$ cat src/rtl/msk_rnd_source.sv
// Fresh-randomness source for masked gadgets: a bank of 32-bit Galois LFSR lanes.
// The lanes are seeded over a valid/ready port and warmed up before rnd is released.
module msk_rnd_source #(
  parameter int          d      = 2,
  parameter int          RND_W  = d*(d-1)/2,
  parameter int          WARMUP = 64,
  parameter logic [31:0] TAPS   = 32'hA300_0000
) (
  input  logic             clk,
  input  logic             rst,
  input  logic [31:0]      seed_in,
  input  logic             seed_valid,
  output logic             seed_ready,
  input  logic             reseed,
  input  logic             rnd_ready,
  output logic             rnd_valid,
  output logic [RND_W-1:0] rnd,
  output logic [1:0]       fsm_state
);

  localparam int K  = (RND_W + 31) / 32;
  localparam int LW = (K > 1) ? $clog2(K) : 1;
  localparam int WW = (WARMUP > 1) ? $clog2(WARMUP) : 1;

  typedef enum logic [1:0] {IDLE = 2'd0, LOAD = 2'd1, WARM = 2'd2, RUN = 2'd3} state_t;

  state_t          state;
  logic [32*K-1:0] lane_q;
  logic [LW-1:0]   load_cnt;
  logic [WW-1:0]   warm_cnt;

  function automatic logic [31:0] lfsr_step(input logic [31:0] s);
    lfsr_step = (s >> 1) ^ (s[0] ? TAPS : 32'h0);
  endfunction

  // Handshakes: a seed word moves on a rising edge where seed_valid && seed_ready;
  // an rnd word is consumed on a rising edge where rnd_valid && rnd_ready.
  // seed_ready and rnd_valid are registered and never depend on same-cycle inputs.
  always_ff @(posedge clk) begin
    if (rst) begin
      state      <= IDLE;
      lane_q     <= '0;
      load_cnt   <= '0;
      warm_cnt   <= '0;
      seed_ready <= 1'b0;
      rnd_valid  <= 1'b0;
    end else if (reseed) begin
      // Lanes keep their contents until overwritten by the new seeds.
      state      <= LOAD;
      load_cnt   <= '0;
      warm_cnt   <= '0;
      seed_ready <= 1'b1;
      rnd_valid  <= 1'b0;
    end else begin
      case (state)
        IDLE, LOAD: begin
          seed_ready <= 1'b1;
          rnd_valid  <= 1'b0;
          if (seed_valid && seed_ready) begin
            for (int k = 0; k < K; k++) begin
              if (load_cnt == LW'(k)) begin
                lane_q[32*k +: 32] <= (seed_in == 32'h0) ? 32'h0000_0001 : seed_in;
              end
            end
            if (load_cnt == LW'(K-1)) begin
              load_cnt   <= '0;
              seed_ready <= 1'b0;
              if (WARMUP > 0) begin
                state <= WARM;
              end else begin
                state     <= RUN;
                rnd_valid <= 1'b1;
              end
            end else begin
              load_cnt <= load_cnt + LW'(1);
              state    <= LOAD;
            end
          end
        end
        WARM: begin
          seed_ready <= 1'b0;
          for (int k = 0; k < K; k++) begin
            lane_q[32*k +: 32] <= lfsr_step(lane_q[32*k +: 32]);
          end
          if (warm_cnt == WW'(WARMUP-1)) begin
            warm_cnt  <= '0;
            state     <= RUN;
            rnd_valid <= 1'b1;
          end else begin
            warm_cnt <= warm_cnt + WW'(1);
          end
        end
        default: begin
          seed_ready <= 1'b0;
          rnd_valid  <= 1'b1;
          if (rnd_ready) begin
            for (int k = 0; k < K; k++) begin
              lane_q[32*k +: 32] <= lfsr_step(lane_q[32*k +: 32]);
            end
          end
        end
      endcase
    end
  end

  assign rnd       = lane_q[RND_W-1:0];
  assign fsm_state = state;

endmodule
$ cat config.mk
export PLATFORM = ihp-sg13g2
export DESIGN_NAME = msk_rnd_source
export DESIGN_NICKNAME = d
export VERILOG_FILES = /design/src/rtl/msk_rnd_source.sv
export SDC_FILE = /design/constraint.sdc
export NUM_CORES = 1
export LEC_CHECK = 0
export ABC_CLOCK_PERIOD_IN_PS = 2700
export BUFFER_PORTS_ARGS = -buffer_cell sg13g2_buf_2
export CAP_MARGIN = 20
export CORE_ASPECT_RATIO = 1.5
export CORE_MARGIN = 20
export CORE_UTILIZATION = 25
export DETAILED_ROUTE_END_ITERATION = 8
export GPL_TIMING_DRIVEN = 1
export PLACE_DENSITY = 0.45
export SYNTH_ARGS = -nofsm -noshare
export SYNTH_HDL_FRONTEND = slang
export SYNTH_SLANG_ARGS = --single-unit
export TNS_END_PERCENT = 1
$ cat constraint.sdc
create_clock -name clk -period 2.7 [get_ports clk]
set_input_delay 0.405 -clock clk [delete_from_list [all_inputs] [get_ports clk]]
set_output_delay 0.405 -clock clk [all_outputs]
set_load 0.02 [all_outputs]
==> summary.md, run 1 <==
| Metric | Value |
|---|---|
| Max Freq | 705 MHz |
| Netlist Area Pre-Place | 4380 sq um |
| Most common cell after layout, fill and taps aside | nor2_1 |
| Predominant post-synthesis flop cell | dfrbpq_1 |
| RSZ-0062 raised after global routing | no |
| Overall Global Routing Usage | 4.03% |
| Avg WL per Cell | 24.4 microns |
| Origin of the critical flop-to-flop path | fsm_state[1] |
| Share of cells above drive strength 1 | 23.2% |
| Leak Pwr | 758 nW |
| Largest family of logic cells by synthesized area | simple AND/OR/NAND/NOR gates |
| Buffers & Inverters on Critical Path | 3 |
| Die area | about 30000 sq um |
| Antenna diode count | 0 |
| Crit. Startpoint | fsm_state[1] |
| Root buffer cell | buf_8 |
| Drt drc | 0 |
| Clk sinks | 42 |
| Final slew viol count | 0 |
| Antenna violations before repair | 0 |
| TritonCTS clock tree | done |
| CP endpoint | lane_q[25] |
| Hold_buf cts | 0 |
| Final period util | between 50% and 60% |
| Clock latency on the worst-skew pair | 0.17 ns |
| Reg area | 2060 sq um |
| Crit-path cells | buf_1, buf_1, buf_1, nor2_1, a21oi_1, nand2_1, a21oi_1 |
| Delay of the slowest cell on the worst path | roughly 0.25 ns |
| Resize count post-CTS | 0 |
| Pwr per Cell Area | 279 nW/um^2 |
| Compound-Gate Fraction of Synth Area | under 10% |
| Worst r2r path cells | 7 |
| Vias | 1798 |
| Status | finished clean |
| Most frequent cells in the layout | 65 x nor2_1, 42 x dfrbpq_1, 42 x tiehi |
| Final WL | approximately 8300 microns |
| Largest net degree at the start of global routing | 9 |
| Initial core utilization | 25.7% |
| Detailed placement HPWL | roughly 6700 microns |
| Hold Path Origin | lane_q[29] |
| Max_cap viols | 0 |
| Hold crit path type | register to register |
| Tapcells | 0 |
| Buffer count from post-CTS setup fixing | 0 |
| Startpoint Class | register |
| Total power | 1.45 mW |
| IO Pins | 42 |
| Worst vdd ir | roughly 2.2 mV |
| Crit path top cell by count | buf_1 |
| Sequential fraction of the synthesis area | 46.9% |
| Max-fanout violation count | 0 |
| R2R setup slack | about 1.3 ns |
| Num CTS Buffers | 9 |
| Placer Congestion | 0.492 |
| Critical path class | register to register |
| Worst slew pin tran | approximately 0.28 ns |
| Final setup TNS | 0 ns |
| Core Region | 17100 sq um |
| Crit path max-delay family | buffers and inverters |
| CP Depth | 7 |
| Overflow after GRT | 0 |
| Final Hold Fails | 0 |
| Via-to-Cell Ratio | 5.27 |
| Reg2reg end | lane_q[25] |
| DRT Pass-1 Iters | 4 |
| Fill cells | 1162 |
| H-Tree Depth | 3 |
| Number of global-route vias before repair | 1920 |
| Post-synthesis cell count | between 200 and 250 |
| Critical-path cell with the highest stage delay | dfrbpq_1 |
| Avg Inst Size Synth | 18.0 sq um |
| Clk buf depth | 2 |
| Crit path DAT | 1.46 ns |
| Post-synthesis mux area share | a little under an eighth |
| # nets final | 374 |
| Worst Clk Skew | between 0.002 and 0.003 ns |
| Port Buffers | between 40 and 50 |
| CP Data Required Time | about 2.7 ns |
| Area occupied by multi-input gates | 2050 sq um |
| Simple-Gate Fraction of Synth Area | 29.2% |
| Synth cell types | 26 |
| FP Rows | 42 |
| Crit Path Max Fanout | 8 |
| Remaining antenna violation count | 0 |
| Synth warnings | 1 |
| Yosys reg bits | 42 |
| Min Tclk post-route | ~1.4 ns |
| Slew margin rel. | 88.6% |
| Die Span Y | 202 microns |
| Global-route wire length before repair | ~13000 microns |
| Final Setup Violations | 0 |
| Layout area overhead | 18.0% |
| Die X | between 100 and 150 microns |
| Clk pin slew, worst setup/hold paths | 0.03 ns |
| Initial DRC Count | 67 |
| Xor/xnor cell area share of the yosys netlist | 2.98% |
| Crit. End Element | register |
cell usage after synthesis (all sizes together), types with 3 or more instances:
cell type   n  area share [%]
a21oi       9             1.9
and3        3            0.87
buf        17             5.8
dfrbpq     42              47
inv         3            0.37
mux2       28              12
nand2       9             1.5
nand3       3            0.62
nand4       3            0.75
nor2       65              11
nor2b       5             1.1
nor3       31              11
nor4        8             2.0
xnor2       4             1.3
xor2        5             1.7
layout make-up:
class,instances,share of cell area [%]
flip-flops and latches,42,39.8
multi-input cells,180,39.6
repair buffers,59,9.72
tie cells,42,5.89
clock buffers,9,4.10
clock inverters,6,0.631
inverters,3,0.316
worst register-to-register path: cells and delay by family, from the launching register on:
family / cells / stage delay (ns)
compound gates: 2 / 0.17
flops: 1 / 0.25
simple gates: 2 / 0.17
buf+inv: 3 / 0.71
worst min-delay path by stage:
stage,endpoint,slack (ns),cells after the start
final,lane_q[29],0.30,2
after detailed placement,lane_q[29],0.30,2
after global placement,lane_q[29],0.30,2
after global routing,lane_q[25],0.33,2
after CTS,lane_q[29],0.31,2
after floorplan,lane_q[24],0.27,2
report_power, final:
part | internal, mW | total, mW | switching (mW)
clock | 0.252 | 0.423 | 0.171
combinational | 0.0602 | 0.128 | 0.0680
sequential | 0.881 | 0.894 | 0.0127
total | 1.19 | 1.45 | 0.252
per-layer routing:
| metal | global-route usage [%] | wire length, microns | vias to the layer above |
|---|---|---|---|
| Metal3 | 5.95 | 3510 | 10 |
| Metal4 | 0 | 86 | 0 |
| Metal1 | - | - | 1010 |
| Metal5 | 0 | 0 | - |
| Metal2 | 10.7 | 4720 | 778 |
registers in the layout, summed over array words and instances, names as in the netlist:
register and cells:
lane_q 32, warm_cnt 6, fsm_state 2, rnd_valid 1, seed_ready 1
stage by stage:
stage                     hold slack [ns]  util (%)  setup slack, ns  std cells  area [sq um]
after floorplan                     0.273         -             1.67        284          4680
after global placement              0.298      28.9             1.15        326          4930
after detailed placement            0.298      28.9             1.15        326          4930
after CTS                           0.307      30.3             1.26        341          5170
after global routing                0.328      30.3             1.10        341          5170
final                               0.303      30.3             1.28        341          5170
logic make-up after synthesis:
logic type	after synthesis
other	1
AO/OA/AOI/OAI	13
XOR/XNOR	9
flip-flops	42
buffers and inverters	20
AND/OR/NAND/NOR	130
multiplexers	28
Note: power is estimated with default switching activity, not from simulation.
==> run 2, diff against run 1 <==
--- a/config.mk
+++ b/config.mk
@@ -5,7 +5,7 @@
 export SDC_FILE = /design/constraint.sdc
 export NUM_CORES = 1
 export LEC_CHECK = 0
-export ABC_CLOCK_PERIOD_IN_PS = 2700
+export ABC_CLOCK_PERIOD_IN_PS = 1200
 export BUFFER_PORTS_ARGS = -buffer_cell sg13g2_buf_2
 export CAP_MARGIN = 20
 export CORE_ASPECT_RATIO = 1.5
@@ -13,7 +13,7 @@
 export CORE_UTILIZATION = 25
 export DETAILED_ROUTE_END_ITERATION = 8
 export GPL_TIMING_DRIVEN = 1
-export PLACE_DENSITY = 0.45
+export PLACE_DENSITY = 0.47
 export SYNTH_ARGS = -nofsm -noshare
 export SYNTH_HDL_FRONTEND = slang
 export SYNTH_SLANG_ARGS = --single-unit
==> constraint.sdc (replaced) <==
create_clock -name clk -period 1.2 [get_ports clk]
set_input_delay 0.18 -clock clk [delete_from_list [all_inputs] [get_ports clk]]
set_output_delay 0.18 -clock clk [all_outputs]
set_load 0.02 [all_outputs]
==> summary.md, run 2 (synthesized netlist as in run 1, its figures left out) <==
| Metric | Value |
|---|---|
| Drt drc | 0 (unchanged) |
| Clk pin slew, worst setup/hold paths | 0.03 ns (about the same) |
| Max-fanout violation count | 0 (unchanged) |
| Buffer count from post-CTS setup fixing | 0 (unchanged) |
| Crit. Startpoint | fsm_state[0] |
| Worst Clk Skew | 0.00270 ns (+0.0000119 ns) |
| Final slew viol count | 0 (unchanged) |
| H-Tree Depth | 3 (unchanged) |
| WHS | 0.184 ns (-0.120 ns) |
| Die Span Y | 202 microns (unchanged) |
| Avg WL per Cell | 24.6 microns (+0.76%) |
| Most frequent cells in the layout | 65 x nor2_1, 45 x buf_2, 42 x dfrbpq_1, 42 x tiehi, 28 x mux2_1 |
| Post-layout util | 30.9% (+0.62 points) |
| Status | finished clean |
| Layout area overhead | 20.4% |
| CP Data Required Time | 1.25 ns (-1.49 ns) |
| Share of cells above drive strength 1 | 24.6% (+1.5 points) |
| Crit path DAT | 1.10 ns (-0.36 ns) |
| Min Tclk post-route | 1.05 ns (-0.363 ns) |
| Antenna violations before repair | 0 (unchanged) |
| Most common cell after layout, fill and taps aside | nor2_1 |
| Clock latency on the worst-skew pair | 0.18 ns (about the same) |
| Overflow after GRT | 0 (unchanged) |
| Clk sinks | 42 (unchanged) |
| Resize count post-CTS | 0 (unchanged) |
| Largest net degree at the start of global routing | 9 (unchanged) |
| Final Setup Violations | 0 (unchanged) |
| Pwr per Cell Area | 619 nW/um^2 (+120%) |
| Worst slew pin tran | 0.265 ns (-0.0193 ns) |
| Global-route wire length before repair | 13500 microns (+3.7%) |
| Number of global-route vias before repair | 2047 (+6.6%) |
| Placer Congestion | 0.493 (+0.20%) |
| Crit Path Max Fanout | 8 (unchanged) |
| Num CTS Buffers | 9 (unchanged) |
| Antenna diode count | 0 (unchanged) |
| Leak Pwr | 749 nW (-1.2%) |
| Crit. End Element | register |
| Root buffer cell | buf_8 |
| Area occupied by multi-input gates | 2050 sq um (unchanged) |
| Final period util | 87.9% (+35 points) |
| Hold crit path type | primary input to register |
| IO Pins | 42 (unchanged) |
| Final setup TNS | 0 ns (unchanged) |
| DRT Pass-1 Iters | 4 (unchanged) |
| TritonCTS clock tree | done |
| Critical path class | register to register |
| Max Freq | 948 MHz (+34%) |
| Detailed placement HPWL | 7010 microns (+4.8%) |
| Die X | 148 microns (unchanged) |
| Largest register FFs | 32 (unchanged) |
| Die area | 29900 sq um (unchanged) |
| Hold_buf cts | 0 (unchanged) |
| Fill cells | 1187 (+2.2%) |
| Port Buffers | 41 (unchanged) |
| Initial core utilization | 25.7% (unchanged) |
| Reg with most FFs | lane_q |
| Hold Path Origin | rst |
| Remaining antenna violation count | 0 (unchanged) |
| Worst vdd ir | 3.41 mV (+52%) |
| Final WL | 8580 microns (+3.1%) |
| # nets final | 382 (+2.1%) |
| Tapcells | 0 (unchanged) |
| Startpoint Class | register |
| Final Hold Fails | 0 (unchanged) |
| Reg area | 2060 sq um (unchanged) |
| Overall Global Routing Usage | 4.19% (+0.16 points) |
| Post-route cell area | 5280 sq um (+2.0%) |
| Initial DRC Count | 75 (+12%) |
| Via-to-Cell Ratio | 5.17 (-1.9%) |
| Vias | 1806 (+0.44%) |
| Pre-CTS setup slack | -0.0262 ns (-1.17 ns) |
| Max_cap viols | 0 (unchanged) |
| Final Worst Setup Slack | 0.145 ns (-1.14 ns) |
| FP Rows | 42 (unchanged) |
| DP Area | 5030 sq um (+2.1%) |
| RSZ-0062 raised after global routing | no |
| Origin of the critical flop-to-flop path | fsm_state[0] |
| Slew margin rel. | 89.4% (+0.77 points) |
| Core Region | 17100 sq um (unchanged) |
| Clk buf depth | 2 (unchanged) |
-- run 2: cell count changes in the layout (fill, tap and decap cells not counted) --
cell | before | now
buf_2 | 41 | 45
buf_8 | 9 | 11
buf_1 | 18 | 19
buf_4 | 0 | 1
-- run 2: stage by stage --
| step | total power [mW] | cells |
|---|---|---|
| floorplan | 2.24 | 284 |
| detailed placement | 2.33 | 334 |
| finish | 3.27 | 349 |
| global route | 3.39 | 349 |
| CTS | 3.30 | 349 |
| global placement | 2.33 | 334 |
-- run 2: worst paths after layout --
path                  end  slack [ns]  cells after the start
min          fsm_state[0]        0.18                      2
max            lane_q[31]        0.15                      6
min reg2reg    lane_q[24]        0.29                      2
max reg2reg    lane_q[31]        0.15                      6
-- run 2: critical path, cell delays in order, from the launching register on --
cell and delay [ns]:
dfrbpq_1 0.24, nand3b_1 0.14, nand3_1 0.08, buf_2 0.14, buf_1 0.18, nor2_1 0.09, nor3_2 0.06
-- run 2: routing by layer --
| layer | share of wire, % | GRT usage, % | vias up | wire (microns) |
|---|---|---|---|---|
| Metal5 | 0 | 0 | - | 0 |
| Metal4 | 0.082 | 0 | 0 | 7 |
| Metal3 | 39 | 6.07 | 4 | 3350 |
| Metal2 | 61 | 11.3 | 772 | 5220 |
| Metal1 | - | - | 1030 | - |
-- run 2: cell type report --
type	count	area share [%]
clock buffer	9	4.02
sequential	42	39.0
timing repair buffer	67	11.5
clock inverter	6	0.619
tie	42	5.78
inverter	3	0.309
multi-input combinational	180	38.8
-- run 2: report_power, final --
| group | total (mW) | switching (mW) | internal [mW] |
|---|---|---|---|
| combinational | 0.304 | 0.159 | 0.144 |
| clock | 0.954 | 0.387 | 0.566 |
| sequential | 2.01 | 0.0263 | 1.98 |
==> run 3, diff against run 2 <==
--- a/config.mk
+++ b/config.mk
@@ -14,6 +14,7 @@
 export DETAILED_ROUTE_END_ITERATION = 8
 export GPL_TIMING_DRIVEN = 1
 export PLACE_DENSITY = 0.47
+export SETUP_SLACK_MARGIN = 0.5
 export SYNTH_ARGS = -nofsm -noshare
 export SYNTH_HDL_FRONTEND = slang
 export SYNTH_SLANG_ARGS = --single-unit
==> summary.md, run 3 (synthesized netlist as in run 1, its figures left out) <==
| Metric | Value |
|---|---|
| Status | finished clean |
| Metal3 Usage GRT | 6.26% (+0.19 points) |
| Buffers & Inverters on Critical Path | 1 (-1) |
| Final Setup Violations | 0 (unchanged) |
| H-Tree Depth | 3 (unchanged) |
| Max-fanout violation count | 0 (unchanged) |
| Critical path class | register to register |
| Overflow after GRT | 0 (unchanged) |
| Port Buffers | 41 (unchanged) |
| TritonCTS clock tree | done |
| Vias | 1857 (+2.8%) |
| Busiest grt layer | Metal2 |
| Die area | 29900 sq um (unchanged) |
| Crit Path Max Fanout | 7 (-1) |
| Max_cap viols | 0 (unchanged) |
| Antenna violations before repair | 0 (unchanged) |
| Max Freq | 1110 MHz (+17%) |
| Startpoint Class | register |
| Critical-path cell with the highest stage delay | dfrbpq_2 |
| Largest register FFs | 32 (unchanged) |
| Final setup TNS | 0 ns (unchanged) |
| Delay of the slowest cell on the worst path | 0.21 ns (-0.03 ns) |
| Num CTS Buffers | 9 (unchanged) |
| WHS | 0.162 ns (-0.0214 ns) |
| Pwr per Cell Area | 599 nW/um^2 (-3.3%) |
| CP Data Required Time | 1.26 ns (about the same) |
| # nets final | 390 (+2.1%) |
| Reg with most FFs | lane_q |
| WHS Path Cells | 2 (unchanged) |
| Worst slew pin tran | 0.275 ns (+0.00944 ns) |
| Crit path DAT | 0.96 ns (-0.14 ns) |
| Overall Global Routing Usage | 4.21% (+0.020 points) |
| Placer Congestion | 0.500 (+1.4%) |
| Hold_buf cts | 0 (unchanged) |
| Avg WL per Cell | 24.3 microns (-1.0%) |
| Tapcells | 0 (unchanged) |
| Detailed placement HPWL | 6840 microns (-2.4%) |
| Share of cells above drive strength 1 | 31.8% (+7.2 points) |
| IO Pins | 42 (unchanged) |
| Leak Pwr | 738 nW (-1.5%) |
| Die X | 148 microns (unchanged) |
| Clk sinks | 42 (unchanged) |
| Crit. End Element | register |
| R2R setup slack | 0.30 ns (+0.15 ns) |
| Crit-path cells | a21o_2, nand3_1, buf_8, a221oi_1, and2_1 |
| Min Tclk post-route | 0.902 ns (-0.153 ns) |
| Remaining antenna violation count | 0 (unchanged) |
| Total power | 3.33 mW (+2.0%) |
| Global-route wire length before repair | 13500 microns (-0.42%) |
| Clk pin slew, worst setup/hold paths | 0.03 ns (about the same) |
| Worst vdd ir | 5.10 mV (+50%) |
| GR Util Metal4 | 0% (unchanged) |
| Antenna diode count | 0 (unchanged) |
| Initial DRC Count | 54 (-28%) |
| Number of global-route vias before repair | 2018 (-1.4%) |
| Post-layout util | 32.6% (+1.7 points) |
| Via-to-Cell Ratio | 5.19 (+0.24%) |
| Reg area | 2060 sq um (+0.26%) |
| Layout area overhead | 26.9% |
| DRT Pass-1 Iters | 3 (-1) |
| Clock latency on the worst-skew pair | 0.18 ns (about the same) |
| Worst Clk Skew | 0.00318 ns (+0.000474 ns) |
| Most frequent cells in the layout | 64 x nor2_1, 52 x buf_2, 42 x tiehi |
| Initial core utilization | 25.7% (unchanged) |
| RSZ-0062 raised after global routing | yes |
| Crit path max-delay family | compound AO/OA/AOI/OAI gates |
| Post-route cell area | 5560 sq um (+5.4%) |
| Core Region | 17100 sq um (unchanged) |
| Hold crit path type | primary input to register |
| Slew margin rel. | 89.0% (-0.38 points) |
| Worst r2r path cells | 5 (-1) |
| DP Area | 5030 sq um (-0.11%) |
| Final slew viol count | 0 (unchanged) |
| Final Hold Fails | 0 (unchanged) |
| Largest net degree at the start of global routing | 9 (unchanged) |
| Die Span Y | 202 microns (unchanged) |
| Root buffer cell | buf_8 |
| Metal2 Use GR | 11.1% (-0.15 points) |
| Final period util | 75.1% (-13 points) |
| Drt drc | 0 (unchanged) |
| Clk buf depth | 2 (unchanged) |
| Final WL | 8710 microns (+1.5%) |
| Area occupied by multi-input gates | 2060 sq um (+0.71%) |
| FP Rows | 42 (unchanged) |
| Fill cells | 1166 (-1.8%) |
| Most common cell after layout, fill and taps aside | nor2_1 |
| CP Depth | 5 (-1) |
[run 3: repair_timing]
item,4_1_cts,5_1_grt
gates resized for setup,31,3
endpoints found under the setup margin,43,43
setup buffers,9,1
pin swaps,16,3
[run 3: through the flow]
stage | setup WS (ns) | std cells
final | 0.298 | 358
after global routing | 0.220 | 358
after CTS | 0.285 | 357
after detailed placement | 0.0281 | 332
after global placement | 0.0364 | 332
after floorplan | 0.345 | 284
[run 3: area by class of cell]
| cell class | instances | share of cell area, % |
|---|---|---|
| tie cells | 42 | 5.48 |
| inverters | 3 | 0.293 |
| clock inverters | 6 | 0.587 |
| clock buffers | 10 | 3.95 |
| multi-input cells | 180 | 37.0 |
| repair buffers | 75 | 15.6 |
| flip-flops and latches | 42 | 37.1 |
[run 3: worst paths after layout]
check                     from            to
setup / recovery  fsm_state[1]     lane_q[0]
hold reg to reg     lane_q[24]    lane_q[24]
setup reg to reg  fsm_state[1]     lane_q[0]
hold / removal             rst  fsm_state[0]
[run 3: per-layer routing]
metal,up-vias,wire (microns)
Metal2,810,5170
Metal4,0,4
Metal1,1043,-
Metal3,4,3530
Metal5,-,0
[run 3: power breakdown]
| part | internal [mW] | switching [mW] |
|---|---|---|
| logic | 0.181 | 0.168 |
| registers | 1.98 | 0.0262 |
| clock network | 0.575 | 0.396 |
| total | 2.74 | 0.590 |
